The PDK used here is IHP SG13G2 with a modified .lib file: the timing, capacitance and power values were changed, while the .lef, .gds and wire RC files are unchanged. All results below are for the modified .lib, and differ from what the original PDK gives.

$ cat config.mk
export PLATFORM = ihp-sg13g2
export DESIGN_NAME = if_fetch_unit
export DESIGN_NICKNAME = d
export VERILOG_FILES = /design/src/rtl/if_fetch_unit.sv
export SDC_FILE = /design/constraint.sdc
export NUM_CORES = 1
export LEC_CHECK = 0
export ABC_AREA = 1
export ABC_CLOCK_PERIOD_IN_PS = 3700
export BUFFER_PORTS_ARGS = -buffer_cell sg13g2_buf_2
export CAP_MARGIN = 20
export CORE_MARGIN = 20
export CORE_UTILIZATION = 30
export DETAILED_ROUTE_END_ITERATION = 6
export LIB_FILES = /design/modified/sg13g2_stdcell_typ_1p20V_25C.lib
export PLACE_DENSITY = 0.55
export SETUP_SLACK_MARGIN = 0.3
export SLEW_MARGIN = 20
export SYNTH_ARGS = -nofsm -noshare
export SYNTH_HDL_FRONTEND = slang
export SYNTH_SLANG_ARGS = --single-unit
export TNS_END_PERCENT = 5
$ cat constraint.sdc
create_clock -name clk -period 3.7 [get_ports clk]
set_clock_uncertainty 0.1 [all_clocks]
set_input_delay 0.185 -clock clk [delete_from_list [all_inputs] [get_ports clk]]
set_output_delay 0.185 -clock clk [all_outputs]
set_load 0.05 [all_outputs]
$ cat src/rtl/if_fetch_unit.sv
// Instruction-fetch stage. It issues sequential word fetches to a synchronous
// instruction ROM that has one cycle of read latency. Each returned word is
// paired with its PC and presented downstream. A one-entry hold buffer keeps
// that pair steady while the downstream stage stalls. A taken branch or jump
// from EX redirects the fetch address.
//
// Ports:
//   clk            system clock, rising edge
//   rstn           asynchronous active-low reset
//   stall          downstream hold; the presented instruction is not consumed
//   redirect_valid taken branch/jump from EX; takes priority over stall
//   redirect_pc    redirect target; low two bits are dropped and flagged
//   irom_en        ROM read request this cycle
//   irom_addr      ROM read address (word aligned)
//   irom_rdata     ROM data, valid the cycle after a request
//   pc_out         PC of the presented instruction (0 when not valid)
//   inst_out       presented instruction (NOP_INST when not valid)
//   inst_valid     pc_out/inst_out carry a live instruction
//   misalign       one-cycle registered pulse: last redirect target was misaligned
module if_fetch_unit #(
   parameter logic [31:0] RESET_PC = 32'h0000_0000,
   parameter int unsigned PC_STEP  = 4,
   parameter logic [31:0] NOP_INST = 32'h0000_0013
) (
   input  logic        clk,
   input  logic        rstn,
   input  logic        stall,
   input  logic        redirect_valid,
   input  logic [31:0] redirect_pc,
   output logic        irom_en,
   output logic [31:0] irom_addr,
   input  logic [31:0] irom_rdata,
   output logic [31:0] pc_out,
   output logic [31:0] inst_out,
   output logic        inst_valid,
   output logic        misalign
);

   localparam int unsigned XLEN = 32;

   logic [XLEN-1:0] pc_f;
   logic            resp_valid;
   logic [XLEN-1:0] resp_pc;
   logic            hold_valid;
   logic [XLEN-1:0] hold_pc;
   logic [XLEN-1:0] hold_inst;
   logic            src_valid;
   logic [XLEN-1:0] src_pc;
   logic [XLEN-1:0] src_inst;

   // A request is issued only when the stage advances. It is gated by rstn so
   // that nothing is issued while reset is asserted.
   assign irom_en   = rstn & ~stall & ~redirect_valid;
   assign irom_addr = pc_f;

   // The hold entry has priority over the in-flight response.
   assign src_valid = hold_valid | resp_valid;
   assign src_pc    = hold_valid ? hold_pc   : resp_pc;
   assign src_inst  = hold_valid ? hold_inst : irom_rdata;

   assign inst_valid = rstn & src_valid & ~redirect_valid;
   assign pc_out     = inst_valid ? src_pc   : '0;
   assign inst_out   = inst_valid ? src_inst : NOP_INST;

   // Fetch pointer, in-flight tracking, hold buffer and misalign flag.
   always_ff @(posedge clk or negedge rstn) begin
      if (!rstn) begin
         pc_f       <= RESET_PC;
         resp_valid <= 1'b0;
         resp_pc    <= '0;
         hold_valid <= 1'b0;
         hold_pc    <= '0;
         hold_inst  <= '0;
         misalign   <= 1'b0;
      end else begin
         misalign <= redirect_valid && (redirect_pc[1:0] != 2'b00);
         if (redirect_valid) begin
            pc_f       <= {redirect_pc[XLEN-1:2], 2'b00};
            resp_valid <= 1'b0;
            hold_valid <= 1'b0;
         end else if (stall) begin
            resp_valid <= 1'b0;
            // Catch the returning word; the ROM output is gone next cycle.
            if (resp_valid && !hold_valid) begin
               hold_valid <= 1'b1;
               hold_pc    <= resp_pc;
               hold_inst  <= irom_rdata;
            end
         end else begin
            // Presented word is consumed and the next fetch issues together.
            pc_f       <= pc_f + XLEN'(PC_STEP);
            resp_pc    <= pc_f;
            resp_valid <= 1'b1;
            hold_valid <= 1'b0;
         end
      end
   end

endmodule

$ cat ihp-sg13g2_excerpts/config.mk
# Excerpt of ihp-sg13g2/config.mk
# The design's config.mk overrides what is set with ?=.
export DONT_USE_CELLS += \
sg13g2_lgcp_1 \
sg13g2_sighold \
sg13g2_slgcp_1 \
sg13g2_dfrbp_2
export CORE_MARGIN ?= 17.5
export PLACE_DENSITY ?= 0.65
export MIN_ROUTING_LAYER    ?= Metal2
export MAX_ROUTING_LAYER    ?= Metal5
$ cat ihp-sg13g2_excerpts/tech.lef
# Excerpt of ihp-sg13g2/lef/sg13g2_tech.lef
LAYER Metal1
  TYPE ROUTING ;
  DIRECTION HORIZONTAL ;
  PITCH 0.42 ;
  WIDTH 0.16 ;
END Metal1
LAYER Metal2
  TYPE ROUTING ;
  DIRECTION VERTICAL ;
  PITCH 0.48 ;
  WIDTH 0.20 ;
END Metal2
LAYER Metal3
  TYPE ROUTING ;
  DIRECTION HORIZONTAL ;
  PITCH 0.42 ;
  WIDTH 0.20 ;
END Metal3
LAYER Metal4
  TYPE ROUTING ;
  DIRECTION VERTICAL ;
  PITCH 0.48 ;
  WIDTH 0.20 ;
END Metal4
LAYER Metal5
  TYPE ROUTING ;
  DIRECTION HORIZONTAL ;
  PITCH 0.42 ;
  WIDTH 0.20 ;
END Metal5
# Excerpt of ihp-sg13g2/lef/sg13g2_stdcell.lef
SITE CoreSite
  CLASS CORE ;
  SIZE 0.48 BY 3.78 ;
END CoreSite
$ cat ihp-sg13g2_excerpts/setRC.tcl
# Excerpt of ihp-sg13g2/setRC.tcl
# kohm/um and pF/um, for estimates until the routed wires are extracted.
set_layer_rc -layer Metal2 -resistance 2.53519E-03 -capacitance 1.69121E-04
set_layer_rc -layer Metal3 -resistance 1.54329E-03 -capacitance 1.82832E-04
set_layer_rc -layer Metal4 -resistance 6.31424E-04 -capacitance 1.66454E-04
set_layer_rc -layer Metal5 -resistance 6.84051E-04 -capacitance 8.57431E-05
set_wire_rc -signal -resistance 2.07259E-03 -capacitance 1.73072E-04
set_wire_rc -clock -resistance 2.48603E-03 -capacitance 1.44812E-04
$ cat ihp-sg13g2_excerpts/modified/cells.lib
/* Modified .lib (not the original IHP SG13G2 values) */
/* Excerpt of the modified library that the flow read. Cells: for some kinds of gate, the type with
   the most total area after synthesis of the first run. It also covers part of the worst setup path
   after layout of the first run. Delay tables are given for some arcs of that path, cut to the rows
   and columns near its slews and loads. Further tables are examples, with their first few index
   points only. Everything else is left out. */
/* /design/modified/sg13g2_stdcell_typ_1p20V_25C.lib (modified) */
library (sg13g2_stdcell_typ_1p20V_25C) {
  delay_model : table_lookup;
  capacitive_load_unit (1,pf);
  leakage_power_unit : "1pW";
  time_unit : "1ns";
  voltage_unit : "1V";
  nom_voltage : 1.2;
  power_lut_template (POWER_7x7ds1) {
    variable_1 : input_transition_time;
    variable_2 : total_output_net_capacitance;
  }
  lu_table_template (TIMING_DELAY_7x7ds1) {
    variable_1 : input_net_transition;
    variable_2 : total_output_net_capacitance;
  }
  power_lut_template (passive_POWER_7x1ds1) {
    variable_1 : input_transition_time;
  }
  cell (sg13g2_a21oi_1) {
    area : 9.072;
    cell_leakage_power : 90.4368;
    pin (Y) {
      direction : "output";
      function : "!((A1*A2)+B1)";
      timing () {
        related_pin : "A1";
        timing_sense : negative_unate;
        timing_type : combinational;
        cell_rise (TIMING_DELAY_7x7ds1) {
          index_1 ("0.0186, 0.0966");
          index_2 ("0.001, 0.0234");
          values ( \
            "0.0300225, 0.11437", \
            "0.0464946, 0.135144" \
          );
        }
      }
      internal_power () {
        related_pin : "B1";
        rise_power (POWER_7x7ds1) {
          index_1 ("0.0186, 0.0966");
          index_2 ("0.001, 0.0234");
          values ( \
            "0.00288826, 0.00346453", \
            "0.00281171, 0.00314401" \
          );
        }
      }
    }
    pin (A1) {
      direction : "input";
      capacitance : 0.00274267;
    }
    pin (A2) {
      direction : "input";
      capacitance : 0.00277504;
    }
    pin (B1) {
      direction : "input";
      capacitance : 0.00261924;
    }
  }
  cell (sg13g2_and3_1) {
    area : 12.7008;
    cell_leakage_power : 208.26;
    pin (X) {
      direction : "output";
      function : "(A*B*C)";
      timing () {
        related_pin : "A";
        timing_sense : positive_unate;
        timing_type : combinational;
        cell_rise (TIMING_DELAY_7x7ds1) {
          index_1 ("0.0186, 0.0966");
          index_2 ("0.001, 0.0234");
          values ( \
            "0.0845064, 0.155578", \
            "0.114398, 0.185949" \
          );
        }
      }
    }
    pin (A) {
      direction : "input";
      capacitance : 0.00296679;
    }
    pin (B) {
      direction : "input";
      capacitance : 0.00294186;
    }
    pin (C) {
      direction : "input";
      capacitance : 0.0029513;
    }
  }
  cell (sg13g2_buf_1) {
    area : 7.2576;
    cell_leakage_power : 82.7377;
    pin (X) {
      direction : "output";
      function : "A";
      timing () {
        related_pin : "A";
        timing_sense : positive_unate;
        timing_type : combinational;
        cell_fall (TIMING_DELAY_7x7ds1) {
          index_1 ("0.0186, 0.0966, 0.174");
          index_2 ("0.0234, 0.039, 0.0648");
          values ( \
            "0.0755237, 0.0999418, 0.140118", \
            "0.0994952, 0.123959, 0.164167", \
            "0.114425, 0.138965, 0.17928" \
          );
        }
      }
    }
    pin (A) {
      direction : "input";
      capacitance : 0.00208232;
    }
  }
  cell (sg13g2_buf_2) {
    area : 9.072;
    pin (X) {
      direction : "output";
      function : "A";
      timing () {
        related_pin : "A";
        timing_sense : positive_unate;
        timing_type : combinational;
        cell_rise (TIMING_DELAY_7x7ds1) {
          index_1 ("0.0186, 0.0966");
          index_2 ("0.0468, 0.078");
          values ( \
            "0.0883414, 0.118977", \
            "0.115306, 0.145908" \
          );
        }
      }
    }
    pin (A) {
      direction : "input";
      capacitance : 0.00240972;
    }
  }
  cell (sg13g2_dfrbpq_1) {
    area : 48.9888;
    cell_leakage_power : 444.149;
    pin (Q) {
      direction : "output";
      function : "IQ";
      timing () {
        related_pin : "CLK";
        timing_sense : non_unate;
        timing_type : rising_edge;
        cell_rise (TIMING_DELAY_7x7ds1) {
          index_1 ("0.0186, 0.0966");
          index_2 ("0.001, 0.0234");
          values ( \
            "0.0969134, 0.137365", \
            "0.120207, 0.161015" \
          );
        }
      }
    }
    pin (CLK) {
      direction : "input";
      capacitance : 0.00371137;
      internal_power () {
        rise_power (passive_POWER_7x1ds1) {
          index_1 ("0.0186, 0.0966");
          values ( \
            "0.0135876, 0.0131124" \
          );
        }
      }
    }
    pin (D) {
      direction : "input";
      capacitance : 0.00190229;
    }
    pin (RESET_B) {
      direction : "input";
      capacitance : 0.00681612;
    }
    ff (IQ,IQN) {
      clear : "RESET_B'";
      clocked_on : "CLK";
      next_state : "D";
    }
  }
  cell (sg13g2_dlygate4sd3_1) {
    area : 16.3296;
    pin (X) {
      direction : "output";
      function : "A";
      timing () {
        related_pin : "A";
        timing_sense : positive_unate;
        timing_type : combinational;
        cell_rise (TIMING_DELAY_7x7ds1) {
          index_1 ("0.0186, 0.0966");
          index_2 ("0.001, 0.0234");
          values ( \
            "0.241536, 0.296069", \
            "0.269968, 0.324528" \
          );
        }
      }
    }
    pin (A) {
      direction : "input";
      capacitance : 0.00138161;
    }
  }
  cell (sg13g2_inv_1) {
    area : 5.4432;
    cell_leakage_power : 47.8824;
    pin (Y) {
      direction : "output";
      function : "!(A)";
      timing () {
        related_pin : "A";
        timing_sense : negative_unate;
        timing_type : combinational;
        cell_fall (TIMING_DELAY_7x7ds1) {
          index_1 ("0.0186, 0.0966, 0.174, 0.3294");
          index_2 ("0.001, 0.0234, 0.039, 0.0648");
          values ( \
            "0.014714, 0.0533897, 0.0788899, 0.121009", \
            "0.0293663, 0.087209, 0.115057, 0.158108", \
            "0.037301, 0.112402, 0.145167, 0.192295", \
            "0.0473364, 0.150102, 0.192369, 0.249565" \
          );
        }
      }
    }
    pin (A) {
      direction : "input";
      capacitance : 0.00283878;
    }
  }
  cell (sg13g2_mux2_2) {
    area : 19.9584;
    cell_leakage_power : 262.898;
    pin (X) {
      direction : "output";
      function : "(!S*A0)+(S*A1)";
      timing () {
        related_pin : "A0";
        timing_sense : positive_unate;
        timing_type : combinational;
        cell_rise (TIMING_DELAY_7x7ds1) {
          index_1 ("0.0186, 0.0966, 0.174");
          index_2 ("0.001, 0.0468");
          values ( \
            "0.0666084, 0.124144", \
            "0.0944899, 0.152356", \
            "0.114745, 0.173827" \
          );
        }
      }
    }
    pin (A0) {
      direction : "input";
      capacitance : 0.00271664;
    }
    pin (A1) {
      direction : "input";
      capacitance : 0.00281776;
    }
    pin (S) {
      direction : "input";
      capacitance : 0.00494134;
    }
  }
  cell (sg13g2_nand2_1) {
    area : 7.2576;
    cell_leakage_power : 75.5584;
    pin (Y) {
      direction : "output";
      function : "!(A*B)";
      timing () {
        related_pin : "A";
        timing_sense : negative_unate;
        timing_type : combinational;
        cell_rise (TIMING_DELAY_7x7ds1) {
          index_1 ("0.0186, 0.0966");
          index_2 ("0.001, 0.0234");
          values ( \
            "0.0218093, 0.0833859", \
            "0.0419574, 0.124332" \
          );
        }
      }
    }
    pin (A) {
      direction : "input";
      capacitance : 0.00297251;
    }
    pin (B) {
      direction : "input";
      capacitance : 0.00306746;
    }
  }
  cell (sg13g2_nor2_1) {
    area : 7.2576;
    cell_leakage_power : 59.7049;
    pin (Y) {
      direction : "output";
      function : "!(A+B)";
      timing () {
        related_pin : "B";
        timing_sense : negative_unate;
        timing_type : combinational;
        cell_rise (TIMING_DELAY_7x7ds1) {
          index_1 ("0.0186, 0.0966");
          index_2 ("0.001, 0.0234");
          values ( \
            "0.0230384, 0.109125", \
            "0.0379069, 0.132072" \
          );
        }
      }
      internal_power () {
        related_pin : "B";
        rise_power (POWER_7x7ds1) {
          index_1 ("0.0186, 0.0966, 0.174");
          index_2 ("0.001, 0.0234, 0.039");
          values ( \
            "0.00242614, 0.00287993, 0.00288265", \
            "0.00233554, 0.00260482, 0.0026434", \
            "0.0025029, 0.0025808, 0.00260147" \
          );
        }
      }
    }
    pin (A) {
      direction : "input";
      capacitance : 0.00392248;
    }
    pin (B) {
      direction : "input";
      capacitance : 0.00376559;
    }
  }
  cell (sg13g2_nor3_1) {
    area : 9.072;
    pin (Y) {
      direction : "output";
      function : "!(A+B+C)";
      timing () {
        related_pin : "B";
        timing_sense : negative_unate;
        timing_type : combinational;
        cell_rise (TIMING_DELAY_7x7ds1) {
          index_1 ("0.0186, 0.0966");
          index_2 ("0.001, 0.0234, 0.039");
          values ( \
            "0.0463637, 0.175607, 0.264504", \
            "0.0627139, 0.194281, 0.283417" \
          );
        }
      }
    }
    pin (A) {
      direction : "input";
      capacitance : 0.00388416;
    }
    pin (B) {
      direction : "input";
      capacitance : 0.00389872;
    }
    pin (C) {
      direction : "input";
      capacitance : 0.0037394;
    }
  }
  cell (sg13g2_o21ai_1) {
    area : 9.072;
    cell_leakage_power : 149.435;
    pin (Y) {
      direction : "output";
      function : "!((A1+A2)*B1)";
      timing () {
        related_pin : "A1";
        timing_sense : negative_unate;
        timing_type : combinational;
        cell_rise (TIMING_DELAY_7x7ds1) {
          index_1 ("0.0186, 0.0966");
          index_2 ("0.001, 0.0234");
          values ( \
            "0.0634994, 0.212446", \
            "0.0905809, 0.24323" \
          );
        }
      }
    }
    pin (A1) {
      direction : "input";
      capacitance : 0.00418072;
    }
    pin (A2) {
      direction : "input";
      capacitance : 0.00414234;
    }
    pin (B1) {
      direction : "input";
      capacitance : 0.00397994;
    }
  }
  cell (sg13g2_or4_1) {
    area : 14.5152;
    cell_leakage_power : 134.038;
    pin (X) {
      direction : "output";
      function : "(A+B+C+D)";
      timing () {
        related_pin : "A";
        timing_sense : positive_unate;
        timing_type : combinational;
        cell_rise (TIMING_DELAY_7x7ds1) {
          index_1 ("0.0186, 0.0966, 0.174");
          index_2 ("0.001, 0.0234");
          values ( \
            "0.0371525, 0.0754551", \
            "0.0608465, 0.0990649", \
            "0.0772195, 0.116117" \
          );
        }
      }
    }
    pin (A) {
      direction : "input";
      capacitance : 0.00271724;
    }
    pin (B) {
      direction : "input";
      capacitance : 0.00262201;
    }
    pin (C) {
      direction : "input";
      capacitance : 0.00258761;
    }
    pin (D) {
      direction : "input";
      capacitance : 0.0025014;
    }
  }
  cell (sg13g2_tielo) {
    area : 7.2576;
    cell_leakage_power : 45.1214;
    pin (L_LO) {
      direction : "output";
      function : "0";
    }
  }
  cell (sg13g2_xnor2_1) {
    area : 14.5152;
    cell_leakage_power : 210.348;
    pin (Y) {
      direction : "output";
      function : "!(A^B)";
      timing () {
        related_pin : "A";
        timing_sense : non_unate;
        timing_type : combinational;
        cell_rise (TIMING_DELAY_7x7ds1) {
          index_1 ("0.0186, 0.0966");
          index_2 ("0.001, 0.0234, 0.039");
          values ( \
            "0.0342695, 0.117441, 0.174099", \
            "0.0516208, 0.137707, 0.194594" \
          );
        }
      }
    }
    pin (A) {
      direction : "input";
      capacitance : 0.00742076;
    }
    pin (B) {
      direction : "input";
      capacitance : 0.00671657;
    }
  }
}
# results with the modified .lib
Use of the excerpt's cells after synthesis of the first run
Instances and area: dfrbpq_1 (number 125, area of all instances 6123.6 sq um); nor2_1 (number 241, area of all instances 1749.1 sq um); a21oi_1 (number 184, area of all instances 1669.2 sq um); inv_1 (number 189, area of all instances 1028.8 sq um); buf_1 (number 55, area of all instances 399.2 sq um); nand2_1 (number 14, area of all instances 101.6 sq um); xnor2_1 (number 7, area of all instances 101.6 sq um); or4_1 (number 4, area of all instances 58.1 sq um); nor3_1 (number 4, area of all instances 36.3 sq um); mux2_2 (number 1, area of all instances 20.0 sq um); o21ai_1 (number 2, area of all instances 18.1 sq um); and3_1 (number 1, area of all instances 12.7 sq um); tielo (number 1, area of all instances 7.3 sq um); types not in the excerpt (12) (number 55, area of all instances 670.9 sq um); all cells (number 883, area of all instances 11996.4 sq um).

Slew, load and delay along the final worst setup path of the first run
Extracted parasitics: loads include the wires, and delays are computed at the effective capacitance, not at the whole load.

Path kind: in2out. Input arrival: 0.1850 ns.

Arc by arc: dlygate4sd3_1 (arc A -> X, edge in and out rise -> rise, wire delay to the input 0.0000 ns, slew at the input 0.0001 ns, fanout 1, load capacitance 0.0041 pF, cell delay 0.2424 ns, arrival at the output 0.4274 ns); buf_2 (arc A -> X, edge in and out rise -> rise, wire delay to the input 0.0000 ns, slew at the input 0.0269 ns, fanout 8, load capacitance 0.0608 pF, cell delay 0.1039 ns, arrival at the output 0.5313 ns); inv_1 (arc A -> Y, edge in and out rise -> fall, wire delay to the input 0.0022 ns, slew at the input 0.0913 ns, fanout 2, load capacitance 0.0113 pF, cell delay 0.0543 ns, arrival at the output 0.5878 ns); nor3_1 (arc B -> Y, edge in and out fall -> rise, wire delay to the input 0.0001 ns, slew at the input 0.0398 ns, fanout 5, load capacitance 0.0365 pF, cell delay 0.2544 ns, arrival at the output 0.8423 ns); inv_1 (arc A -> Y, edge in and out rise -> fall, wire delay to the input 0.0018 ns, slew at the input 0.3092 ns, fanout 8, load capacitance 0.0385 pF, cell delay 0.1846 ns, arrival at the output 1.0287 ns); buf_1 (arc A -> X, edge in and out fall -> fall, wire delay to the input 0.0000 ns, slew at the input 0.1343 ns, fanout 8, load capacitance 0.0404 pF, cell delay 0.1331 ns, arrival at the output 1.1618 ns); buf_1 (arc A -> X, edge in and out fall -> fall, wire delay to the input 0.0003 ns, slew at the input 0.0915 ns, fanout 7, load capacitance 0.0399 pF, cell delay 0.1231 ns, arrival at the output 1.2853 ns); buf_1 (arc A -> X, edge in and out fall -> fall, wire delay to the input 0.0011 ns, slew at the input 0.0903 ns, fanout 8, load capacitance 0.0359 pF, cell delay 0.1168 ns, arrival at the output 1.4031 ns); buf_1 (arc A -> X, edge in and out fall -> fall, wire delay to the input 0.0006 ns, slew at the input 0.0816 ns, fanout 8, load capacitance 0.0348 pF, cell delay 0.1125 ns, arrival at the output 1.5162 ns); nor2_1 (arc B -> Y, edge in and out fall -> rise, wire delay to the input 0.0004 ns, slew at the input 0.0793 ns, fanout 1, load capacitance 0.0041 pF, cell delay 0.0473 ns, arrival at the output 1.5639 ns); buf_2 (arc A -> X, edge in and out rise -> rise, wire delay to the input 0.0000 ns, slew at the input 0.0402 ns, fanout 1, load capacitance 0.0548 pF, cell delay 0.1032 ns, arrival at the output 1.6671 ns).

Arrival time: 1.6679 ns. Data required time: 3.4150 ns. Path slack: 1.7471 ns.

# results with the modified .lib
==> run_results.csv, run 1 <==
group,metric,value,unit
critical_path,endpoint_kind,"primary output",
drt,metal4_length,294,um
grt,use_metal3,11.2,%
power,p_int,3.88,mW
final_layout,final_util,41.4,%
critical_path,r2r_end,"irom_addr[31]",
drt,drt-pass1-iter-count,4,
die,taps,0,
critical_path,r2r_slack,2.10,ns
cts,cts_buffers,49,
synthesis,yosysSeqAreaShare,51.0,%
job,cap_violations,0,
final_layout,fill_cells,2468,
sta,finalCritPeriodShare,52.8,%
final_layout,nets,1260,
grt,busiest_layer,"Metal2",
drt,wl_metal2,13.6,mm
die,die_area,0.0576,mm^2
die,rows,52,
critical_path,r2r_start,"irom_addr[2]",
cts,path_clk_slew,0.02,ns
critical_path,crit_end,"inst_out[27]",
sta,period_minus_slack,1.95,ns
sta,rsz0062_at_grt,"false",
power,finalPower,4.86,mW
die,ios,167,
sta,final_hold_viol_count,0,
grt,grt-ovfl-total,0,
status,violations,"fanout limit",
die,die_h,240,um
grt,grt_use_total,6.44,%
die,die_x,240,um
sta,setup_tns,0,ns
grt,use_metal4,0,%
drt,route.vias.total,6299,
drt,drc,0,
power,p_per_area,299,mW/mm^2
grt,grt_pass1_vias,6713,
cts,clockBufferDepth,3,
power,ir_drop,6.36,mV
drt,first_iter_violations,186,
final_layout,stdcell_count,1193,
cts,htreeDepth,5,
die,start_util,30.6,%
final_layout,design_area,0.0163,mm^2
drt,wl_per_cell,22.9,um
final_layout,layout-drive-gt1-share,18.9,%
critical_path,critPathMaxFanout,8,
final_layout,diodes,0,
synthesis,yosysWarnings,1,
critical_path,worst-endpoint-arrival,1.67,ns
power,p_leak,1200,nW
power,p_sw_share,20.2,%
critical_path,crit_type,"in -> out",
sta,max_freq,512,MHz
drt,wl,27.4,mm
final_layout,areaGrowthSynthToFinish,35.6,%
grt,grt_use_metal2,14.9,%
critical_path,cp.required,3.41,ns
status,status,"finished, violations left",
cts,clk_latency,0.24,ns
drt,drtAntennaViolNets,0,
power,clock_power_share,33.0,%
sta,drv_fanout,1,
synthesis,synthesis.area,0.0120,mm^2
sta,worstMarginPinSlew,0.309,ns
critical_path,r2r_cells,12,
synthesis,synth_cell_types,25,
grt,grt_pass1_wl,43.3,mm
sta,slew_violations,0,
power,pwr-share-seq,55.0,%
cts,cts_root_buf,"buf_8",
critical_path,cp-startpoint,"rstn",
placement,dp_cells,1077,
synthesis,netlist_instances,883,
synthesis,avgSynthCellArea,13.6,um^2
cts,cts.sinks,125,
drt,avgViaCountPerCell,5.28,
placement,hpwl,21.3,mm
synthesis,ys_seq_elements,125,
power,p_switching,0.984,mW
cts,cts_tree,"built",
cts,cts_setup_buffers,0,
hold_path,hold_path.class,"in -> reg",
drt,dr_wl_metal3,13.4,mm
critical_path,critPathLaunchType,"input pin",
sta,maxSlewHeadroom,87.7,%
placement,gp_congestion,0.547,
placement,io_buffer_count,162,
die,fp.coreArea,0.0392,mm^2
grt,grt_max_degree,17,
placement,dpl_cell_area,0.0137,mm^2
grt,antenna_found_initial,0,
sta,setup_viol,0,
power,share_comb_of_total_power,11.9,%
==> flip-flops by register name (all words and copies together), names as in the netlist <==
signal      cells
resp_valid      1
misalign        1
irom_addr      30
hold_pc        30
hold_inst      32
hold_valid      1
resp_pc        30
==> how the worst min path moves through the flow <==
stage / start / cells past startpoint / to
after detailed placement: resp_pc[2] / 2 / hold_pc[2]
after floorplan: resp_pc[29] / 2 / hold_pc[29]
final: redirect_valid / 4 / irom_addr[28]
after global placement: resp_pc[31] / 2 / hold_pc[31]
after CTS: rstn / 1 / irom_addr[15]
after global routing: redirect_pc[31] / 4 / irom_addr[31]
==> cell usage after synthesis <==
master    number  area share, %
inv_2          3           0.18
buf_1         55            3.3
or2_1          1          0.076
a221oi_1      16            1.9
nor2_2         1          0.091
or4_2          3           0.41
inv_1        189            8.6
nor3_1         4           0.30
nor3_2         2           0.27
mux2_1         1           0.15
and3_1         1           0.11
nand3_1        1          0.076
nor2b_1       11           0.83
o21ai_1        2           0.15
buf_4          4           0.48
nand2_1       14           0.85
a21oi_1      184             14
tielo          1          0.060
or4_1          4           0.48
mux2_2         1           0.17
nand2_2        1          0.091
a22oi_1       11           0.99
xnor2_1        7           0.85
dfrbpq_1     125             51
nor2_1       241             15
==> layout make-up <==
class                           instances  area [um^2]  area share, %
Multi-Input combinational cell        506         4360           26.8
Inverter                              192         1050           6.46
Tie cell                                4         29.0          0.179
Sequential cell                       125         6120           37.7
Clock buffer                           52         1550           9.52
Timing Repair Buffer                  314         3150           19.4
==> metrics by stage <==
stage          hold slack, ns  setup slack, ns
2_1_floorplan          0.0723             2.14
3_3_place_gp           0.0771             2.00
3_5_place_dp           0.0794             1.94
4_1_cts              0.000694             1.78
5_1_grt                0.0173             1.58
6_report               0.0349             1.75
==> layout by cell type, fill, tap and decap left out, types with 11 or more instances in the layout <==
cell type / n
a221oi_1: 16
buf_16: 16
a21oi_1: 184
dlygate4sd3_1: 64
buf_8: 33
buf_2: 162
dfrbpq_1: 125
a22oi_1: 11
nand2_1: 14
inv_1: 189
nor2_1: 241
buf_1: 88
nor2b_1: 11
==> per-layer routing <==
layer,vias up,share of wire [%]
Metal4,0,1.1
Metal1,3451,-
Metal3,53,49
Metal2,2795,50
Metal5,-,0
==> power by group through the flow <==
stage	clock network (mW)	registers [mW]	logic, mW
finish	1.61	2.68	0.580
global route	1.71	2.70	0.657
CTS	1.63	2.68	0.583
detailed placement	0	2.69	0.548
global placement	0	2.69	0.545
floorplan	0	2.72	0.340
==> worst max-delay path, stage by stage <==
cell,delay (ns)
dlygate4sd3_1,0.24
buf_2,0.10
inv_1,0.05
nor3_1,0.25
inv_1,0.18
buf_1,0.13
buf_1,0.12
buf_1,0.12
buf_1,0.11
nor2_1,0.05
buf_2,0.10
==> repair_timing <==
item / in CTS / in global routing
hold buffers: 60 / 4
gates resized for setup: 0 / 0
endpoints found under the hold margin: 59 / 4
==> cells by family (layout without fill, tap and decap cells) <==
kind of cell / count (synthesis) / count (layout) / share of synthesized area, %
xor gates and xnor gates: 7 / 7 / 0.847
DFF: 125 / 125 / 51.0
muxes: 2 / 2 / 0.318
AOI/OAI and AO/OA: 213 / 213 / 17.0
and+or+nand+nor: 284 / 284 / 18.2
other: 1 / 4 / 0.0605
buffers and inverters: 251 / 558 / 12.6
Power figures use the tool's default switching activity.
==> run 2: changes to the inputs <==
--- a/config.mk
+++ b/config.mk
@@ -5,15 +5,15 @@
 export SDC_FILE = /design/constraint.sdc
 export NUM_CORES = 1
 export LEC_CHECK = 0
-export ABC_AREA = 1
-export ABC_CLOCK_PERIOD_IN_PS = 3700
+export ABC_AREA = 0
+export ABC_CLOCK_PERIOD_IN_PS = 1910
 export BUFFER_PORTS_ARGS = -buffer_cell sg13g2_buf_2
 export CAP_MARGIN = 20
 export CORE_MARGIN = 20
 export CORE_UTILIZATION = 30
 export DETAILED_ROUTE_END_ITERATION = 6
 export LIB_FILES = /design/modified/sg13g2_stdcell_typ_1p20V_25C.lib
-export PLACE_DENSITY = 0.55
+export PLACE_DENSITY = 0.56
 export SETUP_SLACK_MARGIN = 0.3
 export SLEW_MARGIN = 20
 export SYNTH_ARGS = -nofsm -noshare
==> constraint.sdc (replaced) <==
create_clock -name clk -period 1.91 [get_ports clk]
set_clock_uncertainty 0.1 [all_clocks]
set_input_delay 0.0955 -clock clk [delete_from_list [all_inputs] [get_ports clk]]
set_output_delay 0.0955 -clock clk [all_outputs]
set_load 0.05 [all_outputs]
# results with the modified .lib
==> run_results.csv, run 2 <==
group,metric,value,unit
sta,slew_violations,0,
die,die_x,235,um
drt,avgViaCountPerCell,5.54,
sta,setup_viol,0,
drt,wl_per_cell,28.7,um
status,violations,"fanout limit",
synthesis,synth_cell_types,28,
grt,antenna_found_initial,0,
placement,hpwl,19.9,mm
final_layout,nets,986,
drt,metal4_length,94,um
cts,cts_resized,0,
die,fp.coreArea,0.0367,mm^2
die,die_area,0.0552,mm^2
drt,drtAntennaViolNets,0,
sta,period_minus_slack,1.34,ns
synthesis,synthTopCellsByCount,"dfrbpq_1, mux2_1, nor2b_1, nor2_1, a21oi_1",
die,rows,50,
power,p_per_area,609,mW/mm^2
cts,cts_buffers,49,
cts,cts.sinks,125,
synthesis,yosysWarnings,1,
final_layout,mostFrequentLayoutCell,"buf_2",
critical_path,critPathLaunchType,"register",
sta,setup_tns,0,ns
critical_path,path_buf_inv,5,
grt,grt_pass1_wl,39.9,mm
final_layout,layout-drive-gt1-share,24.2,%
sta,worstMarginPinSlew,0.292,ns
critical_path,path_cells,"buf_1 > nor2_1 > nand2b_1 > buf_4 > buf_1 > buf_1 > nor2_1 > buf_2",
hold_path,hold_path.class,"in -> reg",
cts,cts_tree,"built",
critical_path,crit_path_frequent_cell,"buf_1",
critical_path,crit_path_top_delay_cell,"dfrbpq_1",
synthesis,ys_seq_elements,125,
synthesis,yosysSeqAreaShare,53.7,%
cts,path_clk_slew,0.02,ns
sta,max_freq,744,MHz
synthesis,avgSynthCellArea,18.6,um^2
sta,rsz0062_at_grt,"false",
power,ir_drop,5.59,mV
die,die_h,235,um
final_layout,areaGrowthSynthToFinish,37.4,%
power,p_leak,1130,nW
sta,maxSlewHeadroom,88.3,%
cts,cts_root_buf,"buf_8",
final_layout,largest_register_ffs,32,
final_layout,diodes,0,
job,cap_violations,0,
placement,io_buffer_count,162,
synthesis,synth_most_common_cell,"dfrbpq_1",
cts,clk_latency,0.23,ns
die,start_util,31.1,%
drt,wl_metal2,13.1,mm
status,status,"finished, violations left",
die,taps,0,
placement,pre_cts_ws,0.551,ns
critical_path,crit_type,"reg -> out",
critical_path,critPathMaxStageDelay,0.16,ns
synthesis,yosys-top-cells-area,"dfrbpq_1, mux2_1, nor2b_1",
drt,drc,0,
synthesis,netlist_instances,612,
critical_path,crit_family,"buffers and inverters",
placement,gp_congestion,0.547,
drt,route.vias.total,5090,
synthesis,synth_top_area_cell,"dfrbpq_1",
critical_path,critPathMaxFanout,8,
sta,finalCritPeriodShare,70.3,%
critical_path,endpoint_kind,"primary output",
cts,clockBufferDepth,3,
sta,setup_slack,0.567,ns
cts,htreeDepth,5,
synthesis,synthesis.area,0.0114,mm^2
sta,drv_fanout,1,
synthesis,yosysTopAreaCellShare,53.7,%
synthesis,synth_top_flop_cell,"dfrbpq_1",
drt,drt-pass1-iter-count,4,
final_layout,top_register,"hold_inst",
sta,whs,0.0543,ns
grt,grt_pass1_vias,5638,
grt,grt-ovfl-total,0,
final_layout,final_cell_mix,"buf_2, dfrbpq_1, mux2_1, buf_1, dlygate4sd3_1",
grt,grt_use_total,6.36,%
die,ios,167,
critical_path,worst-endpoint-arrival,1.15,ns
grt,grt_max_degree,17,
drt,wl,26.4,mm
drt,dr_wl_metal3,13.2,mm
sta,final_hold_viol_count,0,
final_layout,fill_cells,2211,
critical_path,cp.required,1.71,ns
drt,first_iter_violations,105,
run 2: what timing repair did:
item                                   4_1_cts  5_1_grt
endpoints found under the hold margin       66        0
setup buffers                                3        0
hold buffers                                68        0
setup endpoints to repair                   15        0
run 2: through the flow:
stage / cells / util, % / cell area [um^2] / total power [mW]
2_1_floorplan: 615 / - / 11400 / 6.07
3_3_place_gp: 796 / 35.3 / 13000 / 6.38
3_5_place_dp: 796 / 35.3 / 13000 / 6.38
4_1_cts: 919 / 42.7 / 15700 / 9.59
5_1_grt: 919 / 42.7 / 15700 / 9.86
6_report: 919 / 42.7 / 15700 / 9.55
run 2: worst register-to-register path, stage delays in order, from the launching register on:
cell and delay, ns:
dfrbpq_1 0.15, nand4_1 0.29, nor4_1 0.29, nand4_1 0.21
xnor2_1 0.08, mux2_1 0.08
run 2: logic make-up (layout without fill, tap and decap cells):
group                  after synthesis  count (layout)  share of synthesized area (%)
AND/OR/NAND/NOR                    212             212                           15.9
AO/OA/AOI/OAI                       89              89                           7.08
flip-flops                         125             125                           53.7
multiplexers                        96              96                           15.3
other                                1               4                         0.0636
XOR/XNOR                            29              29                           3.69
buffers and inverters               60             364                           4.34
run 2: report_power, final:
group / internal (mW) / total, mW / switching [mW]
sequential: 5.20 / 5.44 / 0.233
clock: 2.05 / 3.12 / 1.07
combinational: 0.498 / 0.994 / 0.496
run 2: area by class of cell:
class,count,area (um^2),area share [%]
sequential,125,6120,39.1
multi-input combinational,426,4780,30.5
tie,4,29.0,0.185
clock buffer,52,1550,9.87
timing repair buffer,310,3180,20.3
inverter,2,10.9,0.0695
run 2: final timing paths:
kind	start	end	slack (ns)	depth (start not counted)
worst max-delay path	hold_valid	pc_out[5]	0.57	8
worst max register to register	irom_addr[7]	irom_addr[27]	0.65	5
worst min register to register	hold_pc[12]	hold_pc[12]	0.10	1
min in group asynchronous	rstn	irom_addr[22]	0.26	3
worst min-delay path	redirect_valid	irom_addr[5]	0.05	3
max in group asynchronous	rstn	hold_inst[17]	0.72	7
run 2: layer usage:
| layer | GRT usage (%) | part of all wire [%] | vias up |
|---|---|---|---|
| Metal5 | 0 | 0 | - |
| Metal4 | 0 | 0.36 | 0 |
| Metal3 | 11.5 | 50 | 21 |
| Metal1 | - | - | 2787 |
| Metal2 | 14.2 | 50 | 2282 |
==> run 3: changes to the inputs <==
--- a/config.mk
+++ b/config.mk
@@ -6,14 +6,14 @@
 export NUM_CORES = 1
 export LEC_CHECK = 0
 export ABC_AREA = 0
-export ABC_CLOCK_PERIOD_IN_PS = 1910
+export ABC_CLOCK_PERIOD_IN_PS = 1080
 export BUFFER_PORTS_ARGS = -buffer_cell sg13g2_buf_2
 export CAP_MARGIN = 20
 export CORE_MARGIN = 20
 export CORE_UTILIZATION = 30
 export DETAILED_ROUTE_END_ITERATION = 6
 export LIB_FILES = /design/modified/sg13g2_stdcell_typ_1p20V_25C.lib
-export PLACE_DENSITY = 0.56
+export PLACE_DENSITY = 0.58
 export SETUP_SLACK_MARGIN = 0.3
 export SLEW_MARGIN = 20
 export SYNTH_ARGS = -nofsm -noshare
==> constraint.sdc (replaced) <==
create_clock -name clk -period 1.08 [get_ports clk]
set_clock_uncertainty 0.1 [all_clocks]
set_input_delay 0.054 -clock clk [delete_from_list [all_inputs] [get_ports clk]]
set_output_delay 0.054 -clock clk [all_outputs]
set_load 0.05 [all_outputs]
# results with the modified .lib
==> run_results.csv, run 3 (synthesis gave the netlist of run 2 again) <==
group,metric,value,unit
sta,max_freq,1020,MHz
drt,first_iter_violations,218,
drt,wl_per_cell,28.4,um
drt,drc,0,
cts,path_clk_slew,0.02,ns
critical_path,critPathLaunchType,"register",
die,die_h,235,um
critical_path,critPathMaxFanout,8,
cts,htreeDepth,5,
critical_path,cp.required,0.93,ns
critical_path,worst-endpoint-arrival,0.82,ns
sta,worstMarginPinSlew,0.215,ns
grt,grt_pass1_vias,5665,
final_layout,top_register,"hold_inst",
die,taps,0,
final_layout,multi_input_area,0.00485,mm^2
die,die_area,0.0552,mm^2
cts,clockBufferDepth,3,
power,ir_drop,14.7,mV
placement,hpwl,19.8,mm
die,ios,167,
sta,final_hold_viol_count,0,
grt,grt_pass1_wl,40.7,mm
final_layout,areaGrowthSynthToFinish,47.7,%
die,fp.coreArea,0.0367,mm^2
final_layout,nets,1022,
power,finalPower,17.1,mW
sta,drv_fanout,1,
final_layout,diodes,0,
power,p_leak,1100,nW
die,die_x,235,um
sta,finalCritPeriodShare,90.6,%
hold_path,hold_path.class,"in -> reg",
grt,grt_max_degree,17,
die,start_util,31.1,%
drt,drt-pass1-iter-count,4,
drt,route.vias.total,5292,
power,p_per_area,1010,mW/mm^2
cts,cts_buffers,49,
final_layout,layout-drive-gt1-share,30.2,%
sta,setup_viol,0,
grt,use_metal4,0.0318,%
grt,grt_use_metal2,15.3,%
sta,setup_tns,0,ns
sta,rsz0062_at_grt,"true",
sta,slew_violations,0,
sta,maxSlewHeadroom,91.4,%
job,cap_violations,0,
final_layout,mostFrequentLayoutCell,"buf_2",
final_layout,largest_register_ffs,32,
status,violations,"fanout limit",
placement,gp_congestion,0.552,
drt,avgViaCountPerCell,5.51,
grt,busiest_layer,"Metal2",
critical_path,endpoint_kind,"primary output",
sta,period_minus_slack,0.978,ns
grt,use_metal3,11.0,%
final_layout,regArea,0.00616,mm^2
final_layout,fill_cells,2095,
cts,cts_root_buf,"buf_8",
placement,io_buffer_count,162,
drt,drtAntennaViolNets,0,
grt,grt-ovfl-total,0,
grt,antenna_found_initial,0,
cts,cts_tree,"built",
drt,wl,27.3,mm
status,status,"finished, violations left",
final_layout,final_cell_mix,"buf_2, dfrbpq_1, mux2_1, buf_1, dlygate4sd3_1",
grt,grt_use_total,6.49,%
cts,clk_latency,0.24,ns
cts,cts.sinks,125,
die,rows,50,
critical_path,crit_type,"reg -> out",
-- run 3: cell count changes in the layout (fill, tap and decap cells not counted), sizes merged --
cell and change:
buf +39, dlygate4sd3 +3
-- run 3: through the flow --
step	std cells	hold slack (ns)	cell area (um^2)	setup slack (ns)	utilization, %
after floorplan	615	0.0141	11500	0.0752	-
after global placement	806	0.0838	13100	0.0479	35.7
after detailed placement	806	0.0880	13100	0.0673	35.7
after CTS	942	-0.00816	16600	0.104	45.2
after global routing	961	0.0223	16800	0.00561	45.9
final	961	0.00842	16800	0.102	45.9
-- run 3: timing repair --
| item | 4_1_cts | 5_1_grt |
|---|---|---|
| setup endpoints to repair | 142 | 144 |
| setup buffers | 7 | 19 |
| endpoints found under the hold margin | 67 | 0 |
| hold buffers | 71 | 0 |
| gates resized for setup | 122 | 13 |
| pin swaps | 11 | 15 |
-- run 3: path summary, 6_finish.rpt --
check	from	to	slack, ns	cells after the start
setup / recovery	hold_valid	inst_out[25]	0.10	7
hold / removal	stall	irom_addr[24]	0.008	5
hold reg to reg	hold_pc[20]	hold_pc[20]	0.10	1
setup reg to reg	irom_addr[13]	irom_addr[24]	0.11	8
max in group asynchronous	rstn	irom_addr[16]	0.42	4
min in group asynchronous	rstn	hold_inst[22]	0.04	2
-- run 3: per-layer routing --
metal   routed length, um  vias to the layer above
Metal5                  0                        -
Metal4                219                        0
Metal3              13000                       35
Metal2              14200                     2399
Metal1                  -                     2858
-- run 3: power breakdown --
part,switching [mW],internal [mW],total (mW)
clock,1.89,3.67,5.57
combinational,0.919,0.957,1.88
sequential,0.408,9.23,9.64
-- run 3: layout make-up --
| cell class | instances | share of cell area [%] |
|---|---|---|
| Timing Repair Buffer | 346 | 24.9 |
| Inverter | 2 | 0.140 |
| Tie cell | 4 | 0.172 |
| Multi-Input combinational cell | 426 | 28.8 |
| Sequential cell | 125 | 36.6 |
| Clock buffer | 58 | 9.44 |
-- run 3: critical path, cell delays in order, from the launching register on --
cell and delay, ns:
dfrbpq_2 0.13, nor2_2 0.03, nand2b_1 0.09, buf_8 0.07, buf_16 0.05, buf_8 0.05, nor2_1 0.06, buf_4 0.10
